This run uses the IHP SG13G2 PDK with a modified .lib file. The gates' delay, capacitance and power values were changed, so the results differ from those of the original IHP SG13G2. The other PDK files (.lef, .gds, wire RC) are unchanged.

==> src/rtl/pitch_tuner.sv <==
// Pitch selector: semitone up/down keys with hold-to-repeat, plus direct one-hot note and octave loads.
// Every output is registered; all logic runs on posedge dclk with synchronous active-high reset.
module pitch_tuner #(
   parameter int OCTAVES      = 5,
   parameter int OCT_W        = 3,
   parameter int REPEAT_DELAY = 8,
   parameter int REPEAT_RATE  = 4,
   parameter int WRAP         = 1,
   parameter int RST_NOTE     = 9,
   parameter int RST_OCT      = 2
) (
   input  logic               dclk,
   input  logic               rst,
   input  logic               high,
   input  logic               low,
   input  logic [12:0]        note_in,
   input  logic [OCTAVES-1:0] oct_in,
   output logic [3:0]         freq,
   output logic [OCT_W-1:0]   h,
   output logic               changed,
   output logic               repeating
);

   localparam int CNT_MAX = (REPEAT_DELAY > REPEAT_RATE) ? REPEAT_DELAY : REPEAT_RATE;
   localparam int CNT_W   = $clog2(CNT_MAX + 1);

   localparam logic [3:0]       NOTE_C  = 4'd0;
   localparam logic [3:0]       NOTE_B  = 4'd11;
   localparam logic [3:0]       NOTE_X  = 4'd12;
   localparam logic [OCT_W-1:0] OCT_TOP = OCT_W'(OCTAVES - 1);
   localparam logic [OCT_W-1:0] OCT_ONE = OCT_W'(1);

   typedef enum logic [1:0] {
      S_IDLE   = 2'd0,
      S_DELAY  = 2'd1,
      S_REPEAT = 2'd2
   } state_t;

   state_t           state_q, state_d;
   logic [CNT_W-1:0] cnt_q, cnt_d, cnt_inc;
   logic             dir_q, dir_d;
   logic [3:0]       freq_q, freq_d;
   logic [OCT_W-1:0] h_q, h_d;
   logic             changed_q, changed_d;
   logic             repeating_q, repeating_d;

   logic             key, key_up, same_key, do_step;
   logic [3:0]       step_note;
   logic [OCT_W-1:0] step_oct;
   logic             step_carry;
   logic             note_ok, oct_ok;
   logic [3:0]       note_idx;
   logic [OCT_W-1:0] oct_idx;

   // Both keys pressed cancels out to "no key".
   assign key      = high ^ low;
   assign key_up   = high & ~low;
   assign same_key = key && (key_up == dir_q);
   assign cnt_inc  = cnt_q + CNT_W'(1);

   always_comb begin
      state_d = state_q;
      cnt_d   = cnt_q;
      dir_d   = dir_q;
      do_step = 1'b0;
      case (state_q)
         S_IDLE: begin
            if (key) begin
               state_d = S_DELAY;
               cnt_d   = '0;
               dir_d   = key_up;
               do_step = 1'b1;
            end
         end
         S_DELAY: begin
            if (!same_key) begin
               state_d = S_IDLE;
               cnt_d   = '0;
            end else if (cnt_inc == CNT_W'(REPEAT_DELAY - 1)) begin
               state_d = S_REPEAT;
               cnt_d   = '0;
               do_step = 1'b1;
            end else begin
               cnt_d = cnt_inc;
            end
         end
         S_REPEAT: begin
            if (!same_key) begin
               state_d = S_IDLE;
               cnt_d   = '0;
            end else if (cnt_inc == CNT_W'(REPEAT_RATE)) begin
               cnt_d   = '0;
               do_step = 1'b1;
            end else begin
               cnt_d = cnt_inc;
            end
         end
         default: begin
            state_d = S_IDLE;
            cnt_d   = '0;
         end
      endcase
   end

   // Semitone step; a blocked saturating step leaves note and octave untouched.
   always_comb begin
      step_note  = freq_q;
      step_oct   = h_q;
      step_carry = 1'b0;
      if (key_up) begin
         if (freq_q == NOTE_X) begin
            step_note = NOTE_C;
         end else if (freq_q == NOTE_B) begin
            if (h_q != OCT_TOP) begin
               step_note  = NOTE_C;
               step_oct   = h_q + OCT_ONE;
               step_carry = 1'b1;
            end else if (WRAP != 0) begin
               step_note  = NOTE_C;
               step_oct   = '0;
               step_carry = 1'b1;
            end
         end else begin
            step_note = freq_q + 4'd1;
         end
      end else begin
         if (freq_q == NOTE_X) begin
            step_note = NOTE_B;
         end else if (freq_q == NOTE_C) begin
            if (h_q != '0) begin
               step_note  = NOTE_B;
               step_oct   = h_q - OCT_ONE;
               step_carry = 1'b1;
            end else if (WRAP != 0) begin
               step_note  = NOTE_B;
               step_oct   = OCT_TOP;
               step_carry = 1'b1;
            end
         end else begin
            step_note = freq_q - 4'd1;
         end
      end
   end

   always_comb begin
      note_ok  = (note_in != '0) && ((note_in & (note_in - 13'd1)) == '0);
      note_idx = '0;
      for (int k = 0; k < 13; k++) begin
         if (note_in[k]) note_idx = 4'(k);
      end
      oct_ok  = (oct_in != '0) && ((oct_in & (oct_in - OCTAVES'(1))) == '0);
      oct_idx = '0;
      // oct_in bit 0 selects the highest octave.
      for (int i = 0; i < OCTAVES; i++) begin
         if (oct_in[i]) oct_idx = OCT_W'(OCTAVES - 1 - i);
      end
   end

   always_comb begin
      freq_d = freq_q;
      h_d    = h_q;
      if (do_step) begin
         freq_d = step_note;
      end else if ((state_q == S_IDLE) && !key && note_ok) begin
         freq_d = note_idx;
      end
      if (do_step && step_carry) begin
         h_d = step_oct;
      end else if (oct_ok) begin
         h_d = oct_idx;
      end
      changed_d   = (freq_d != freq_q) || (h_d != h_q);
      repeating_d = (state_d == S_REPEAT);
   end

   always_ff @(posedge dclk) begin
      if (rst) begin
         state_q     <= S_IDLE;
         cnt_q       <= '0;
         dir_q       <= 1'b0;
         freq_q      <= 4'(RST_NOTE);
         h_q         <= OCT_W'(RST_OCT);
         changed_q   <= 1'b0;
         repeating_q <= 1'b0;
      end else begin
         state_q     <= state_d;
         cnt_q       <= cnt_d;
         dir_q       <= dir_d;
         freq_q      <= freq_d;
         h_q         <= h_d;
         changed_q   <= changed_d;
         repeating_q <= repeating_d;
      end
   end

   assign freq      = freq_q;
   assign h         = h_q;
   assign changed   = changed_q;
   assign repeating = repeating_q;

endmodule

==> config.mk <==
export PLATFORM = ihp-sg13g2
export DESIGN_NAME = pitch_tuner
export DESIGN_NICKNAME = d
export VERILOG_FILES = /design/src/rtl/pitch_tuner.sv
export SDC_FILE = /design/constraint.sdc
export NUM_CORES = 1
export LEC_CHECK = 0
export BUFFER_PORTS_ARGS = -buffer_cell sg13g2_buf_2
export CORE_UTILIZATION = 30
export DETAILED_ROUTE_END_ITERATION = 16
export LIB_FILES = /design/modified/sg13g2_stdcell_typ_1p20V_25C.lib
export MAX_ROUTING_LAYER = Metal4
export PLACE_DENSITY_LB_ADDON = 0.25
export SETUP_SLACK_MARGIN = 0.15
export SYNTH_ARGS = -nofsm -noshare
export SYNTH_HDL_FRONTEND = slang
export SYNTH_SLANG_ARGS = --single-unit
==> constraint.sdc <==
create_clock -name dclk -period 2.2 [get_ports dclk]
set_input_delay 0.44 -clock dclk [delete_from_list [all_inputs] [get_ports dclk]]
set_output_delay 0.44 -clock dclk [all_outputs]
set_load 0.02 [all_outputs]
==> ihp-sg13g2_excerpts/config.mk <==
# Excerpt of ihp-sg13g2/config.mk
# A value set with ?= is a default, which the design's own settings replace.
export DONT_USE_CELLS += \
sg13g2_lgcp_1 \
sg13g2_sighold \
sg13g2_slgcp_1 \
sg13g2_dfrbp_2
export CORE_MARGIN ?= 17.5
export PLACE_DENSITY ?= 0.65
export MIN_ROUTING_LAYER    ?= Metal2
export MAX_ROUTING_LAYER    ?= Metal5
==> ihp-sg13g2_excerpts/tech.lef <==
# Excerpt of ihp-sg13g2/lef/sg13g2_tech.lef
LAYER Metal1
  TYPE ROUTING ;
  DIRECTION HORIZONTAL ;
  PITCH 0.42 ;
  WIDTH 0.16 ;
END Metal1
LAYER Metal2
  TYPE ROUTING ;
  DIRECTION VERTICAL ;
  PITCH 0.48 ;
  WIDTH 0.20 ;
END Metal2
LAYER Metal3
  TYPE ROUTING ;
  DIRECTION HORIZONTAL ;
  PITCH 0.42 ;
  WIDTH 0.20 ;
END Metal3
LAYER Metal4
  TYPE ROUTING ;
  DIRECTION VERTICAL ;
  PITCH 0.48 ;
  WIDTH 0.20 ;
END Metal4
LAYER Metal5
  TYPE ROUTING ;
  DIRECTION HORIZONTAL ;
  PITCH 0.42 ;
  WIDTH 0.20 ;
END Metal5
# Excerpt of ihp-sg13g2/lef/sg13g2_stdcell.lef
SITE CoreSite
  CLASS CORE ;
  SIZE 0.48 BY 3.78 ;
END CoreSite
==> ihp-sg13g2_excerpts/setRC.tcl <==
# Excerpt of ihp-sg13g2/setRC.tcl
# Resistance in kohm and capacitance in pF, per um of wire. Final timing uses extracted values instead.
set_layer_rc -layer Metal2 -resistance 2.53519E-03 -capacitance 1.69121E-04
set_layer_rc -layer Metal3 -resistance 1.54329E-03 -capacitance 1.82832E-04
set_layer_rc -layer Metal4 -resistance 6.31424E-04 -capacitance 1.66454E-04
set_layer_rc -layer Metal5 -resistance 6.84051E-04 -capacitance 8.57431E-05
set_wire_rc -signal -resistance 2.07259E-03 -capacitance 1.73072E-04
set_wire_rc -clock -resistance 2.48603E-03 -capacitance 1.44812E-04
==> ihp-sg13g2_excerpts/modified/cells.lib <==
/* modified .lib: these are not the original PDK's values */
/* Excerpt of the modified library that the flow read. It holds, for a selection of cell families,
   the type with the most total area after synthesis (run 1). Some cells of the worst setup path
   after synthesis (run 1) are included. Delay tables are given for some arcs of that path, cut to
   the rows and columns near its slews and loads. Of an arc's conditions, only those that set its
   delay on the path are kept. The other tables are samples, cut to their first index points. Other
   cells, attributes and tables are omitted. */
/* /design/modified/sg13g2_stdcell_typ_1p20V_25C.lib (modified) */
library (sg13g2_stdcell_typ_1p20V_25C) {
  delay_model : table_lookup;
  capacitive_load_unit (1,pf);
  leakage_power_unit : "1pW";
  time_unit : "1ns";
  voltage_unit : "1V";
  nom_voltage : 1.2;
  power_lut_template (POWER_7x7ds1) {
    variable_1 : input_transition_time;
    variable_2 : total_output_net_capacitance;
  }
  lu_table_template (TIMING_DELAY_7x7ds1) {
    variable_1 : input_net_transition;
    variable_2 : total_output_net_capacitance;
  }
  power_lut_template (passive_POWER_7x1ds1) {
    variable_1 : input_transition_time;
  }
  cell (sg13g2_a21oi_1) {
    area : 9.072;
    cell_leakage_power : 177.439;
    pin (Y) {
      direction : "output";
      function : "!((A1*A2)+B1)";
      internal_power () {
        related_pin : "B1";
        rise_power (POWER_7x7ds1) {
          index_1 ("0.0186, 0.0966, 0.174");
          index_2 ("0.001, 0.0234, 0.039");
          values ( \
            "0.00326307, 0.00391413, 0.00385407", \
            "0.00317658, 0.00355201, 0.0036219", \
            "0.00340066, 0.00344063, 0.00352721" \
          );
        }
      }
    }
    pin (A1) {
      direction : "input";
      capacitance : 0.0037674;
    }
    pin (A2) {
      direction : "input";
      capacitance : 0.00381186;
    }
    pin (B1) {
      direction : "input";
      capacitance : 0.00359786;
    }
  }
  cell (sg13g2_a221oi_1) {
    area : 14.5152;
    pin (Y) {
      direction : "output";
      function : "!((A1*A2)+(B1*B2)+C1)";
      timing () {
        related_pin : "A1";
        timing_sense : negative_unate;
        timing_type : combinational;
        when : "(A2 * !B1 * !B2 * !C1)";
        cell_fall (TIMING_DELAY_7x7ds1) {
          index_1 ("0.0186, 0.0966");
          index_2 ("0.001, 0.0234, 0.039");
          values ( \
            "0.0282212, 0.0832706, 0.119319", \
            "0.0480869, 0.106438, 0.142577" \
          );
        }
      }
    }
    pin (A1) {
      direction : "input";
      capacitance : 0.00370819;
    }
    pin (A2) {
      direction : "input";
      capacitance : 0.00375309;
    }
    pin (B1) {
      direction : "input";
      capacitance : 0.00365566;
    }
    pin (B2) {
      direction : "input";
      capacitance : 0.00377574;
    }
    pin (C1) {
      direction : "input";
      capacitance : 0.00356988;
    }
  }
  cell (sg13g2_and3_1) {
    area : 12.7008;
    cell_leakage_power : 236.126;
    pin (X) {
      direction : "output";
      function : "(A*B*C)";
      timing () {
        related_pin : "A";
        timing_sense : positive_unate;
        timing_type : combinational;
        cell_rise (TIMING_DELAY_7x7ds1) {
          index_1 ("0.0186, 0.0966");
          index_2 ("0.001, 0.0234");
          values ( \
            "0.0656273, 0.120821", \
            "0.088841, 0.144407" \
          );
        }
      }
    }
    pin (A) {
      direction : "input";
      capacitance : 0.00228215;
    }
    pin (B) {
      direction : "input";
      capacitance : 0.00226297;
    }
    pin (C) {
      direction : "input";
      capacitance : 0.00227023;
    }
  }
  cell (sg13g2_buf_1) {
    area : 7.2576;
    cell_leakage_power : 199.674;
    pin (X) {
      direction : "output";
      function : "A";
    }
    pin (A) {
      direction : "input";
      capacitance : 0.00305558;
    }
  }
  cell (sg13g2_buf_4) {
    area : 14.5152;
    pin (X) {
      direction : "output";
      function : "A";
      timing () {
        related_pin : "A";
        timing_sense : positive_unate;
        timing_type : combinational;
        cell_fall (TIMING_DELAY_7x7ds1) {
          index_1 ("0.0186, 0.0966");
          index_2 ("0.001, 0.0936");
          values ( \
            "0.0455846, 0.0924516", \
            "0.0728869, 0.12049" \
          );
        }
      }
    }
    pin (A) {
      direction : "input";
      capacitance : 0.0049979;
    }
  }
  cell (sg13g2_dfrbpq_1) {
    area : 48.9888;
    cell_leakage_power : 490.095;
    pin (Q) {
      direction : "output";
      function : "IQ";
      timing () {
        related_pin : "CLK";
        timing_sense : non_unate;
        timing_type : rising_edge;
        cell_rise (TIMING_DELAY_7x7ds1) {
          index_1 ("0.0186, 0.0966, 0.174");
          index_2 ("0.001, 0.0234");
          values ( \
            "0.10004, 0.141796", \
            "0.124085, 0.166209", \
            "0.140513, 0.18256" \
          );
        }
      }
    }
    pin (CLK) {
      direction : "input";
      capacitance : 0.00279738;
      internal_power () {
        rise_power (passive_POWER_7x1ds1) {
          index_1 ("0.0186, 0.0966, 0.174");
          values ( \
            "0.00961072, 0.00927463, 0.0092976" \
          );
        }
      }
    }
    pin (D) {
      direction : "input";
      capacitance : 0.00143382;
    }
    pin (RESET_B) {
      direction : "input";
      capacitance : 0.00513753;
    }
    ff (IQ,IQN) {
      clear : "RESET_B'";
      clocked_on : "CLK";
      next_state : "D";
    }
  }
  cell (sg13g2_inv_1) {
    area : 5.4432;
    cell_leakage_power : 74.3438;
    pin (Y) {
      direction : "output";
      function : "!(A)";
      timing () {
        related_pin : "A";
        timing_sense : negative_unate;
        timing_type : combinational;
        cell_rise (TIMING_DELAY_7x7ds1) {
          index_1 ("0.0186, 0.0966");
          index_2 ("0.001, 0.0234");
          values ( \
            "0.0129558, 0.053485", \
            "0.025095, 0.0802488" \
          );
        }
      }
    }
    pin (A) {
      direction : "input";
      capacitance : 0.0025807;
    }
  }
  cell (sg13g2_mux2_1) {
    area : 18.144;
    cell_leakage_power : 332.558;
    pin (X) {
      direction : "output";
      function : "(!S*A0)+(S*A1)";
      timing () {
        related_pin : "A0";
        timing_sense : positive_unate;
        timing_type : combinational;
        cell_rise (TIMING_DELAY_7x7ds1) {
          index_1 ("0.0186, 0.0966");
          index_2 ("0.001, 0.0234, 0.039");
          values ( \
            "0.0419918, 0.0795274, 0.103121", \
            "0.0608677, 0.0985802, 0.122225" \
          );
        }
      }
    }
    pin (A0) {
      direction : "input";
      capacitance : 0.00361472;
    }
    pin (A1) {
      direction : "input";
      capacitance : 0.00374999;
    }
    pin (S) {
      direction : "input";
      capacitance : 0.0065654;
    }
  }
  cell (sg13g2_nand3_1) {
    area : 9.072;
    cell_leakage_power : 104.622;
    pin (Y) {
      direction : "output";
      function : "!(A*B*C)";
      timing () {
        related_pin : "A";
        timing_sense : negative_unate;
        timing_type : combinational;
        cell_rise (TIMING_DELAY_7x7ds1) {
          index_1 ("0.0186, 0.0966, 0.174");
          index_2 ("0.001, 0.0234, 0.039");
          values ( \
            "0.0176768, 0.0616772, 0.0915119", \
            "0.034013, 0.0913339, 0.122128", \
            "0.0421193, 0.114901, 0.149244" \
          );
        }
      }
    }
    pin (A) {
      direction : "input";
      capacitance : 0.00262059;
    }
    pin (B) {
      direction : "input";
      capacitance : 0.00273864;
    }
    pin (C) {
      direction : "input";
      capacitance : 0.00271104;
    }
  }
  cell (sg13g2_nor2_1) {
    area : 7.2576;
    cell_leakage_power : 114.434;
    pin (Y) {
      direction : "output";
      function : "!(A+B)";
    }
    pin (A) {
      direction : "input";
      capacitance : 0.00407451;
    }
    pin (B) {
      direction : "input";
      capacitance : 0.00391154;
    }
  }
  cell (sg13g2_nor2_2) {
    area : 10.8864;
    pin (Y) {
      direction : "output";
      function : "!(A+B)";
      timing () {
        related_pin : "B";
        timing_sense : negative_unate;
        timing_type : combinational;
        cell_rise (TIMING_DELAY_7x7ds1) {
          index_1 ("0.0186, 0.0966, 0.174");
          index_2 ("0.001, 0.0234");
          values ( \
            "0.0220532, 0.0705152", \
            "0.0366253, 0.0946018", \
            "0.0441237, 0.114745" \
          );
        }
      }
    }
    pin (A) {
      direction : "input";
      capacitance : 0.00777645;
    }
    pin (B) {
      direction : "input";
      capacitance : 0.00750979;
    }
  }
  cell (sg13g2_o21ai_1) {
    area : 9.072;
    cell_leakage_power : 189.96;
    pin (Y) {
      direction : "output";
      function : "!((A1+A2)*B1)";
      timing () {
        related_pin : "A1";
        timing_sense : negative_unate;
        timing_type : combinational;
        cell_rise (TIMING_DELAY_7x7ds1) {
          index_1 ("0.0186, 0.0966, 0.174");
          index_2 ("0.001, 0.0234, 0.039");
          values ( \
            "0.0380997, 0.127467, 0.188661", \
            "0.0543485, 0.145938, 0.207293", \
            "0.0649139, 0.161746, 0.223325" \
          );
        }
      }
      internal_power () {
        related_pin : "B1";
        rise_power (POWER_7x7ds1) {
          index_1 ("0.0186, 0.0966, 0.174");
          index_2 ("0.001, 0.0234");
          values ( \
            "0.00150174, 0.00195714", \
            "0.00136574, 0.00174785", \
            "0.00149723, 0.00161957" \
          );
        }
      }
    }
    pin (A1) {
      direction : "input";
      capacitance : 0.00377614;
    }
    pin (A2) {
      direction : "input";
      capacitance : 0.00374147;
    }
    pin (B1) {
      direction : "input";
      capacitance : 0.00359479;
    }
  }
  cell (sg13g2_or2_1) {
    area : 9.072;
    cell_leakage_power : 175.789;
    pin (X) {
      direction : "output";
      function : "(A+B)";
    }
    pin (A) {
      direction : "input";
      capacitance : 0.00306125;
    }
    pin (B) {
      direction : "input";
      capacitance : 0.00284843;
    }
  }
  cell (sg13g2_or3_1) {
    area : 12.7008;
    pin (X) {
      direction : "output";
      function : "(A+B+C)";
      timing () {
        related_pin : "B";
        timing_sense : positive_unate;
        timing_type : combinational;
        cell_fall (TIMING_DELAY_7x7ds1) {
          index_1 ("0.0186, 0.0966, 0.174");
          index_2 ("0.001, 0.0234");
          values ( \
            "0.0768642, 0.121856", \
            "0.0937632, 0.138916", \
            "0.106301, 0.152404" \
          );
        }
      }
    }
    pin (A) {
      direction : "input";
      capacitance : 0.00321685;
    }
    pin (B) {
      direction : "input";
      capacitance : 0.00313426;
    }
    pin (C) {
      direction : "input";
      capacitance : 0.00297982;
    }
  }
  cell (sg13g2_tiehi) {
    area : 7.2576;
    cell_leakage_power : 84.1958;
    pin (L_HI) {
      direction : "output";
      function : "1";
    }
  }
  cell (sg13g2_xnor2_1) {
    area : 14.5152;
    cell_leakage_power : 183.081;
    pin (Y) {
      direction : "output";
      function : "!(A^B)";
      timing () {
        related_pin : "A";
        timing_sense : non_unate;
        timing_type : combinational;
        cell_rise (TIMING_DELAY_7x7ds1) {
          index_1 ("0.0186, 0.0966");
          index_2 ("0.001, 0.0234");
          values ( \
            "0.0386212, 0.132355", \
            "0.0581758, 0.155194" \
          );
        }
      }
    }
    pin (A) {
      direction : "input";
      capacitance : 0.0075332;
    }
    pin (B) {
      direction : "input";
      capacitance : 0.00681834;
    }
  }
}
# results with the modified .lib
* Cells and area after synthesis (run 1), for the excerpt's cell types *
instances and area
  cell                           count  area of all instances (um2)
  dfrbpq_1                       15     734.8
  a21oi_1                        28     254.0
  o21ai_1                        26     235.9
  nor2_1                         23     166.9
  a221oi_1                       9      130.6
  xnor2_1                        7      101.6
  inv_1                          18     98.0
  nand3_1                        10     90.7
  or2_1                          9      81.6
  or3_1                          5      63.5
  buf_1                          8      58.1
  buf_4                          3      43.5
  and3_1                         3      38.1
  mux2_1                         2      36.3
  nor2_2                         1      10.9
  tiehi                          1      7.3
  types not in the excerpt (17)  89     943.3
  total                          257    3095.2

* Slew, load and delay along the worst setup path after synthesis (run 1) *
No wires, ideal clock.

launch
  path kind = in2reg
  input arrival = 0.4400 ns

arcs
  cell      arc      edges         slew at the input (ns)  fanout  output load (pF)  arc delay (ns)
  buf_4     A to X   fall to fall  0.0000                  10      0.0365            0.0570
  or4_1     A to X   fall to fall  0.0305                  2       0.0114            0.1385
  nor2_2    B to Y   fall to rise  0.0414                  3       0.0097            0.0462
  a221oi_1  A1 to Y  rise to fall  0.0455                  2       0.0062            0.0480
  or3_1     B to X   fall to fall  0.0472                  1       0.0048            0.0907
  buf_4     A to X   fall to fall  0.0240                  8       0.0242            0.0592
  or4_1     C to X   fall to fall  0.0244                  1       0.0026            0.1046
  nand3_1   A to Y   fall to rise  0.0245                  1       0.0014            0.0198

at the end point
  arrival time = 1.0039 ns
  required time = 2.1254 ns
  slack = 1.1215 ns

# results with the modified .lib
==> results of run 1 <==
## sequential cells by signal, summed over array words and instances (netlist names)
name and flops:
h 3, repeating 1, cnt_q 4, dir_q 1, changed 1, state_q 1
freq 4
## final timing paths
kind / startpoint / endpoint / cells past startpoint
min: cnt_q[2] / cnt_q[2] / 2
max: note_in[11] / freq[2] / 8
min reg2reg: cnt_q[2] / cnt_q[2] / 2
max reg2reg: cnt_q[1] / freq[1] / 6
## synthesized netlist by cell type (all sizes together)
master	instances
a21o	7
a21oi	29
a221oi	9
a22oi	4
and2	2
and3	3
and4	2
buf	12
dfrbpq	15
inv	18
mux2	2
nand2	12
nand2b	8
nand3	10
nand3b	4
nand4	5
nor2	24
nor2b	3
nor3	15
nor4	15
o21ai	26
or2	9
or3	8
or4	5
tiehi	1
xnor2	7
xor2	2
## final cells by class
cell class / instances / area (um^2)
clock buffer: 6 / 79.83
fill: 701 / 6428
inverter: 18 / 97.98
multi-input combinational: 211 / 2145
sequential: 15 / 734.8
tie: 15 / 108.9
timing repair buffer: 42 / 359.3
## metrics by stage
step,util,setup WS [ns],cell area (um^2)
2_1_floorplan,-,1.121,3197
3_3_place_gp,0.3462,0.9681,3446
3_5_place_dp,0.3462,0.9618,3446
4_1_cts,0.3542,1.109,3525
5_1_grt,0.3542,1.033,3525
6_report,0.3542,1.102,3525
## routing by layer
layer / routed length (um) / vias to the layer above
Metal1: - / 1041
Metal2: 3355 / 849
Metal3: 3062 / 18
Metal4: 79 / 0
Metal5: 0 / -
## worst max-delay path, cell delays in order
cell	delay, ns
buf_2	0.05
buf_1	0.10
or4_1	0.16
nor2_2	0.06
a221oi_1	0.06
or3_1	0.14
or4_1	0.12
nand3_1	0.02
## power by group through the flow
| stage | logic [W] | registers, W | clock network [W] |
|---|---|---|---|
| 3_5_place_dp | 0.000227 | 0.000359 | 0 |
| 4_1_cts | 0.000228 | 0.000357 | 0.000212 |
| 5_1_grt | 0.000253 | 0.000360 | 0.000226 |
| 3_3_place_gp | 0.000229 | 0.000359 | 0 |
| 2_1_floorplan | 0.000148 | 0.000364 | 0 |
| 6_report | 0.000228 | 0.000357 | 0.000207 |
## logic make-up after synthesis
logic type | count (synthesis) | synth area share
multiplexers | 2 | 0.01172
buffers and inverters | 30 | 0.06741
flip-flops | 15 | 0.2374
AND/OR/NAND/NOR | 125 | 0.3910
XOR/XNOR | 9 | 0.04221
AO/OA/AOI/OAI | 75 | 0.2479
other | 1 | 0.002345
==> flow_summary.ini, run 1 <==
[status]
outcome = completed

[grt]
overflow = 0
grt-busiest-layer = Metal2
grt_pass1_vias = 1887
metal3_usage = 0.08423
antenna_found_initial = 0
grt_usage = 0.06919
grt_first_pass_wirelength_um = 10730
use_metal2 = 0.1189
use_metal4 = 0
grt_max_degree = 9

[placed_design]
io_buffers = 30
gp_congestion = 0.5955
placed_cells = 301
hpwlAfterDp_um = 5200

[cts]
clkTransAtPathRegs_ns = 0.03
cts.sinks = 15
cts_resized = 0
numCtsBuffers = 5
h-tree-depth = 2
ctsHoldBuffers = 0
tritoncts = built
clk_latency_ns = 0.14
cts_setup_buffers = 0
cts_buffer_depth = 2
clockRootBuffer = buf_4

[logic_synthesis]
yosysWarningCount = 1
synth_top_cell_by_area = dfrbpq_1
yosysSeqAreaShare = 0.2374
syn_avg_cell_area_um2 = 12.04
syn-instance-count = 257
synth_cell_types = 33
syn_area_um2 = 3095
synth_area_leaders = dfrbpq_1, a21oi_1, o21ai_1
synth_top_area_frac = 0.2374
ys_seq_elements = 15

[pwr]
switchingPower_w = 0.0002279
swShare = 0.2881
p_per_area_nw_per_um2 = 224.4
power_leakage_nw = 584.6
clockPowerShare = 0.261
power_w = 0.0007911
power.internal_w = 0.0005626
combPwrFrac = 0.288
seqPwrFrac = 0.451
vdd_drop_max_v = 0.004185

[worst_setup_path]
worstSetupStartpointType = input pin
worst_ep_required_time_ns = 2.26
critPathKind = input pin to flip-flop
ff2ff_setup_slack_ns = 1.34
arrival_ns = 1.16
crit_fanout = 8
cp-end-kind = flip-flop

[sta]
min_period_ns = 1.098
finalClockSkew_ns = 0.001605
relSlewSlack = 0.8966
hold_ws_ns = 0.1916
worst-slew-pin-transition_ns = 0.2594
fin_setup_tns_ns = 0
finalCritPeriodShare = 0.4991
slew_viol_final = 0
hold_violations = 0
drv_fanout = 0
fmax_mhz = 910.8
rsz0062_at_grt = no
setup_viol = 0

[routing]
drc_errors = 0
drtIter0Drc = 86
routed_wl_um = 6497
dr.pass1.iters = 4
route.vias.total = 1908
ant_nets = 0
routed_via_density = 6.215
wire_per_inst_um = 21.16

[min_path]
hold_class = flip-flop to flip-flop

[die]
die_w_um = 136.6
start_util = 0.3110
dieHeight_um = 136.6
nWellTaps = 0
row_count = 26
boundaryPins = 31
dieArea_um2 = 18650
core_um2 = 9954

[final_layout]
drive_gt1_frac = 0.1336
most-common-layout-cells = buf_2, a21oi_1, o21ai_1
post_layout_nonfiller_instances = 307
final_common_cell = buf_2
synthToLayoutAreaGrowth_pct = 13.89
n_antenna_cell = 0
fin_nets = 330

[run]
cap_violations = 0
No activity file was read; power rests on OpenSTA's default activity.
==> run 2, diff against run 1 <==
Clock period 2.2 ns to 1.1 ns, I/O delays scaled along.
# results with the modified .lib
==> run 2 against run 1 <==
- sequential cell count did not move
- sequential power grew 98%
- clock-buffer cell count stayed put
- largest power group unchanged
- routed wire length rose by 2.1%
- critical path depth fell by 1
==> flow_summary.ini, run 2 (synthesis gave the netlist of run 1 again) <==
[cts]
cts_buffer_depth = 2
cts_setup_buffers = 0
cts_resized = 0
h-tree-depth = 2
tritoncts = built
ctsHoldBuffers = 0
clkTransAtPathRegs_ns = 0.03
clockRootBuffer = buf_4
cts.sinks = 15
clk_latency_ns = 0.13
numCtsBuffers = 5

[routing]
drtIter0Drc = 50
route.vias.total = 1946
dr.pass1.iters = 4
routed_wl_um = 6632
routed_via_density = 6.257
drc_errors = 0
ant_nets = 0
wire_per_inst_um = 21.32

[pwr]
power_leakage_nw = 587.7
vdd_drop_max_v = 0.002236
power_w = 0.001575
p_per_area_nw_per_um2 = 443.1

[grt]
grt_first_pass_wirelength_um = 11020
use_metal4 = 0
metal3_usage = 0.08892
overflow = 0
grt_max_degree = 9
use_metal2 = 0.1191
grt-busiest-layer = Metal2
grt_usage = 0.07112
antenna_found_initial = 0
grt_pass1_vias = 2017

[sta]
finalClockSkew_ns = 0.001644
fin_setup_tns_ns = 0
hold_violations = 0
rsz0062_at_grt = no
slew_viol_final = 0
min_period_ns = 0.8529
layout_setup_ws_ns = 0.2471
drv_fanout = 0
worst-slew-pin-transition_ns = 0.2245
fmax_mhz = 1173
relSlewSlack = 0.9105
finalCritPeriodShare = 0.7753
setup_viol = 0

[die]
die_w_um = 136.6
dieArea_um2 = 18650
start_util = 0.3110
boundaryPins = 31
core_um2 = 9954
nWellTaps = 0
dieHeight_um = 136.6
row_count = 26

[placed_design]
placed_area_um2 = 3475
placed_cells = 305
gp_congestion = 0.5985
hpwlAfterDp_um = 5245
post-place-ws_ns = 0.1123
io_buffers = 30

[worst_setup_path]
worst_ep_required_time_ns = 1.16
critPathSlowestCell = xnor2_1
cp_top_family = simple AND/OR/NAND/NOR gates
path_buf_inv = 1
worstSetupStartpointType = input pin
cp-end-kind = flip-flop
crit_fanout = 8
critPathKind = input pin to flip-flop
worstPathCellList = buf_2 -> xnor2_1 -> and2_1 -> nand4_1 -> or3_1 -> or4_1 -> nand3_1
rr_startpoint = repeating
crit_start = high
slowest_delay_ns = 0.14
arrival_ns = 0.91

[run]
cap_violations = 0

[final_layout]
drive_gt1_frac = 0.1318
synthToLayoutAreaGrowth_pct = 14.83
post_layout_nonfiller_instances = 311
n_fill_cell = 690
n_antenna_cell = 0
final_area_um2 = 3554
final_common_cell = buf_2
most-common-layout-cells = buf_2, a21oi_1, o21ai_1
fin_nets = 334

[min_path]
hold_class = flip-flop to flip-flop
min_from = cnt_q[2]

[status]
outcome = completed
run 2: changes by cell type in the layout (fill, tap and decap cells not counted):
cell	delta
buf_1	+4
run 2: final cells by class:
type / instances / area, um^2 / area share
inverter: 18 / 97.98 / 0.02757
clock buffer: 6 / 79.83 / 0.02246
sequential: 15 / 734.8 / 0.2067
tie: 15 / 108.9 / 0.03063
multi-input combinational: 211 / 2145 / 0.6034
timing repair buffer: 46 / 388.3 / 0.1092
run 2: worst paths after layout:
path / slack (ns) / to / cells past startpoint
max reg2reg: 0.30 / freq[2] / 6
min reg2reg: 0.19 / cnt_q[2] / 2
max: 0.25 / freq[2] / 7
min: 0.19 / cnt_q[2] / 2
run 2: layer usage:
metal	routed length, um	up-vias
Metal1	-	1047
Metal2	3429	880
Metal3	3103	19
Metal4	99	0
Metal5	0	-
run 2: worst min-delay path, delay by kind of cell (launching register included):
family | cells | cell delay [ns]
flops | 1 | 0.12
compound gates | 2 | 0.05
run 2: through the flow:
stage / utilization / hold slack, ns
3_3_place_gp: 0.3491 / 0.1838
5_1_grt: 0.3571 / 0.2003
6_report: 0.3571 / 0.1884
4_1_cts: 0.3571 / 0.1901
3_5_place_dp: 0.3491 / 0.1839
2_1_floorplan: - / 0.1706
run 2: where the power goes:
part / switching, W / total, W / internal [W]
combinational: 0.000272 / 0.000469 / 0.000197
clock: 0.000146 / 0.000400 / 0.000253
sequential: 0.0000279 / 0.000706 / 0.000678
==> run 3, diff against run 2 <==
Clock period 1.1 ns to 0.85 ns, I/O delays scaled along.
# results with the modified .lib
==> run 3 against run 2 <==
- largest power group unchanged
- clock skew increased by 0.0028 ns
- clock power increased by 37%
- clock-buffer cell count unchanged
- critical path depth increased by 1
- sequential cell count unchanged
- via count increased by 9.6%
- sequential share of layout area decreased by 2.9 points
- largest cell class unchanged
- non-clock buffer count increased by 44
==> flow_summary.ini, run 3 (synthesis gave the netlist of run 1 again) <==
[status]
outcome = completed

[worst_setup_path]
crit_fanout = 8
critPathKind = input pin to flip-flop
worst_ep_required_time_ns = 0.91
cp-end-kind = flip-flop
arrival_ns = 0.81
worstSetupStartpointType = input pin

[sta]
rsz0062_at_grt = yes
hold_violations = 0
finalClockSkew_ns = 0.004494
fmax_mhz = 1344
fin_setup_tns_ns = 0
worst-slew-pin-transition_ns = 0.1741
min_period_ns = 0.7438
finalCritPeriodShare = 0.8751
slew_viol_final = 0
setup_viol = 0
relSlewSlack = 0.9306
drv_fanout = 0

[placed_design]
placed_cells = 339
placed_area_um2 = 3818
io_buffers = 30
hpwlAfterDp_um = 5744
gp_congestion = 0.6164

[grt]
grt_pass1_vias = 2179
overflow = 0
grt_max_degree = 9
grt_first_pass_wirelength_um = 12100
antenna_found_initial = 0
grt_usage = 0.07780

[pwr]
switchingPower_w = 0.0006404
p_per_area_nw_per_um2 = 529.8
power.internal_w = 0.001577
clockPowerShare = 0.247
combPwrFrac = 0.338
swShare = 0.2887
seqPwrFrac = 0.415
power_leakage_nw = 535.3
vdd_drop_max_v = 0.004622

[die]
start_util = 0.3110
core_um2 = 9954
die_w_um = 136.6
dieHeight_um = 136.6
row_count = 26
dieArea_um2 = 18650
boundaryPins = 31
nWellTaps = 0

[final_layout]
final_common_cell = buf_1
n_antenna_cell = 0
synthToLayoutAreaGrowth_pct = 35.23
final_area_um2 = 4186
fin_nets = 378
post_layout_nonfiller_instances = 357
most-common-layout-cells = buf_1, buf_2, a21oi_1
drive_gt1_frac = 0.2297

[routing]
route.vias.total = 2132
routed_via_density = 5.972
wire_per_inst_um = 20.68
routed_wl_um = 7384
ant_nets = 0
drtIter0Drc = 87
dr.pass1.iters = 4
drc_errors = 0

[cts]
cts.sinks = 15
clkTransAtPathRegs_ns = 0.03
clockRootBuffer = buf_4
h-tree-depth = 2
clk_latency_ns = 0.14
ctsHoldBuffers = 0
tritoncts = built
cts_buffer_depth = 2
numCtsBuffers = 5

[run]
cap_violations = 0

[min_path]
hold_class = input pin to flip-flop
[run 3: changes by cell type in the layout (fill, tap and decap cells not counted), sizes merged]
cell  before  now
buf       52   96
inv       18   20
[run 3: critical path, stage by stage]
cell,delay (ns)
buf_8,0.04
buf_1,0.05
or4_1,0.15
nor4_2,0.09
a221oi_1,0.03
or3_2,0.14
or3_2,0.10
nand3_1,0.02
[run 3: worst paths after layout]
path | start | endpoint | slack [ns] | depth (start not counted)
worst min-delay path | rst | dir_q | 0.14 | 2
worst min register to register | dir_q | dir_q | 0.19 | 2
worst max register to register | cnt_q[2] | h[1] | 0.11 | 7
worst max-delay path | note_in[6] | freq[3] | 0.11 | 8
[run 3: routing by layer]
layer / track usage / routed length, um / up-vias / share of wire
Metal1: - / - / 1140 / -
Metal4: 0 / 231 / 0 / 0.031
Metal2: 0.1379 / 3902 / 947 / 0.53
Metal5: - / 0 / - / 0
Metal3: 0.09146 / 3249 / 45 / 0.44
[run 3: what timing repair did]
item	CTS	global route
pin swaps	17	3
cloned	0	0
setup buffers	7	3
endpoints found under the setup margin	10	12
gates resized for setup	28	5
[run 3: final cells by class]
class | count | area, um^2
Clock buffer | 6 | 79.83
Clock inverter | 2 | 10.89
Fill cell | 690 | 5768
Inverter | 18 | 97.98
Multi-Input combinational cell | 211 | 2268
Sequential cell | 15 | 745.7
Tie cell | 15 | 108.9
Timing Repair Buffer | 90 | 874.5
[run 3: power by group through the flow]
stage	registers, W	logic (W)	clock network [W]
after floorplan	0.000943	0.000391	0
after global placement	0.000925	0.000666	0
after detailed placement	0.000925	0.000671	0
after CTS	0.000921	0.000735	0.000564
after global routing	0.000926	0.000825	0.000598
final	0.000920	0.000750	0.000547
[run 3: stage by stage]
stage / util / setup WS [ns] / power (W) / hold WS [ns]
after global routing: 0.4205 / 0.05820 / 0.002349 / 0.1426
after detailed placement: 0.3835 / -0.05197 / 0.001596 / 0.1856
after global placement: 0.3835 / -0.04725 / 0.001592 / 0.1832
after floorplan: - / 0.05005 / 0.001334 / 0.1706
final: 0.4205 / 0.1062 / 0.002218 / 0.1432
after CTS: 0.4169 / 0.1123 / 0.002220 / 0.1413
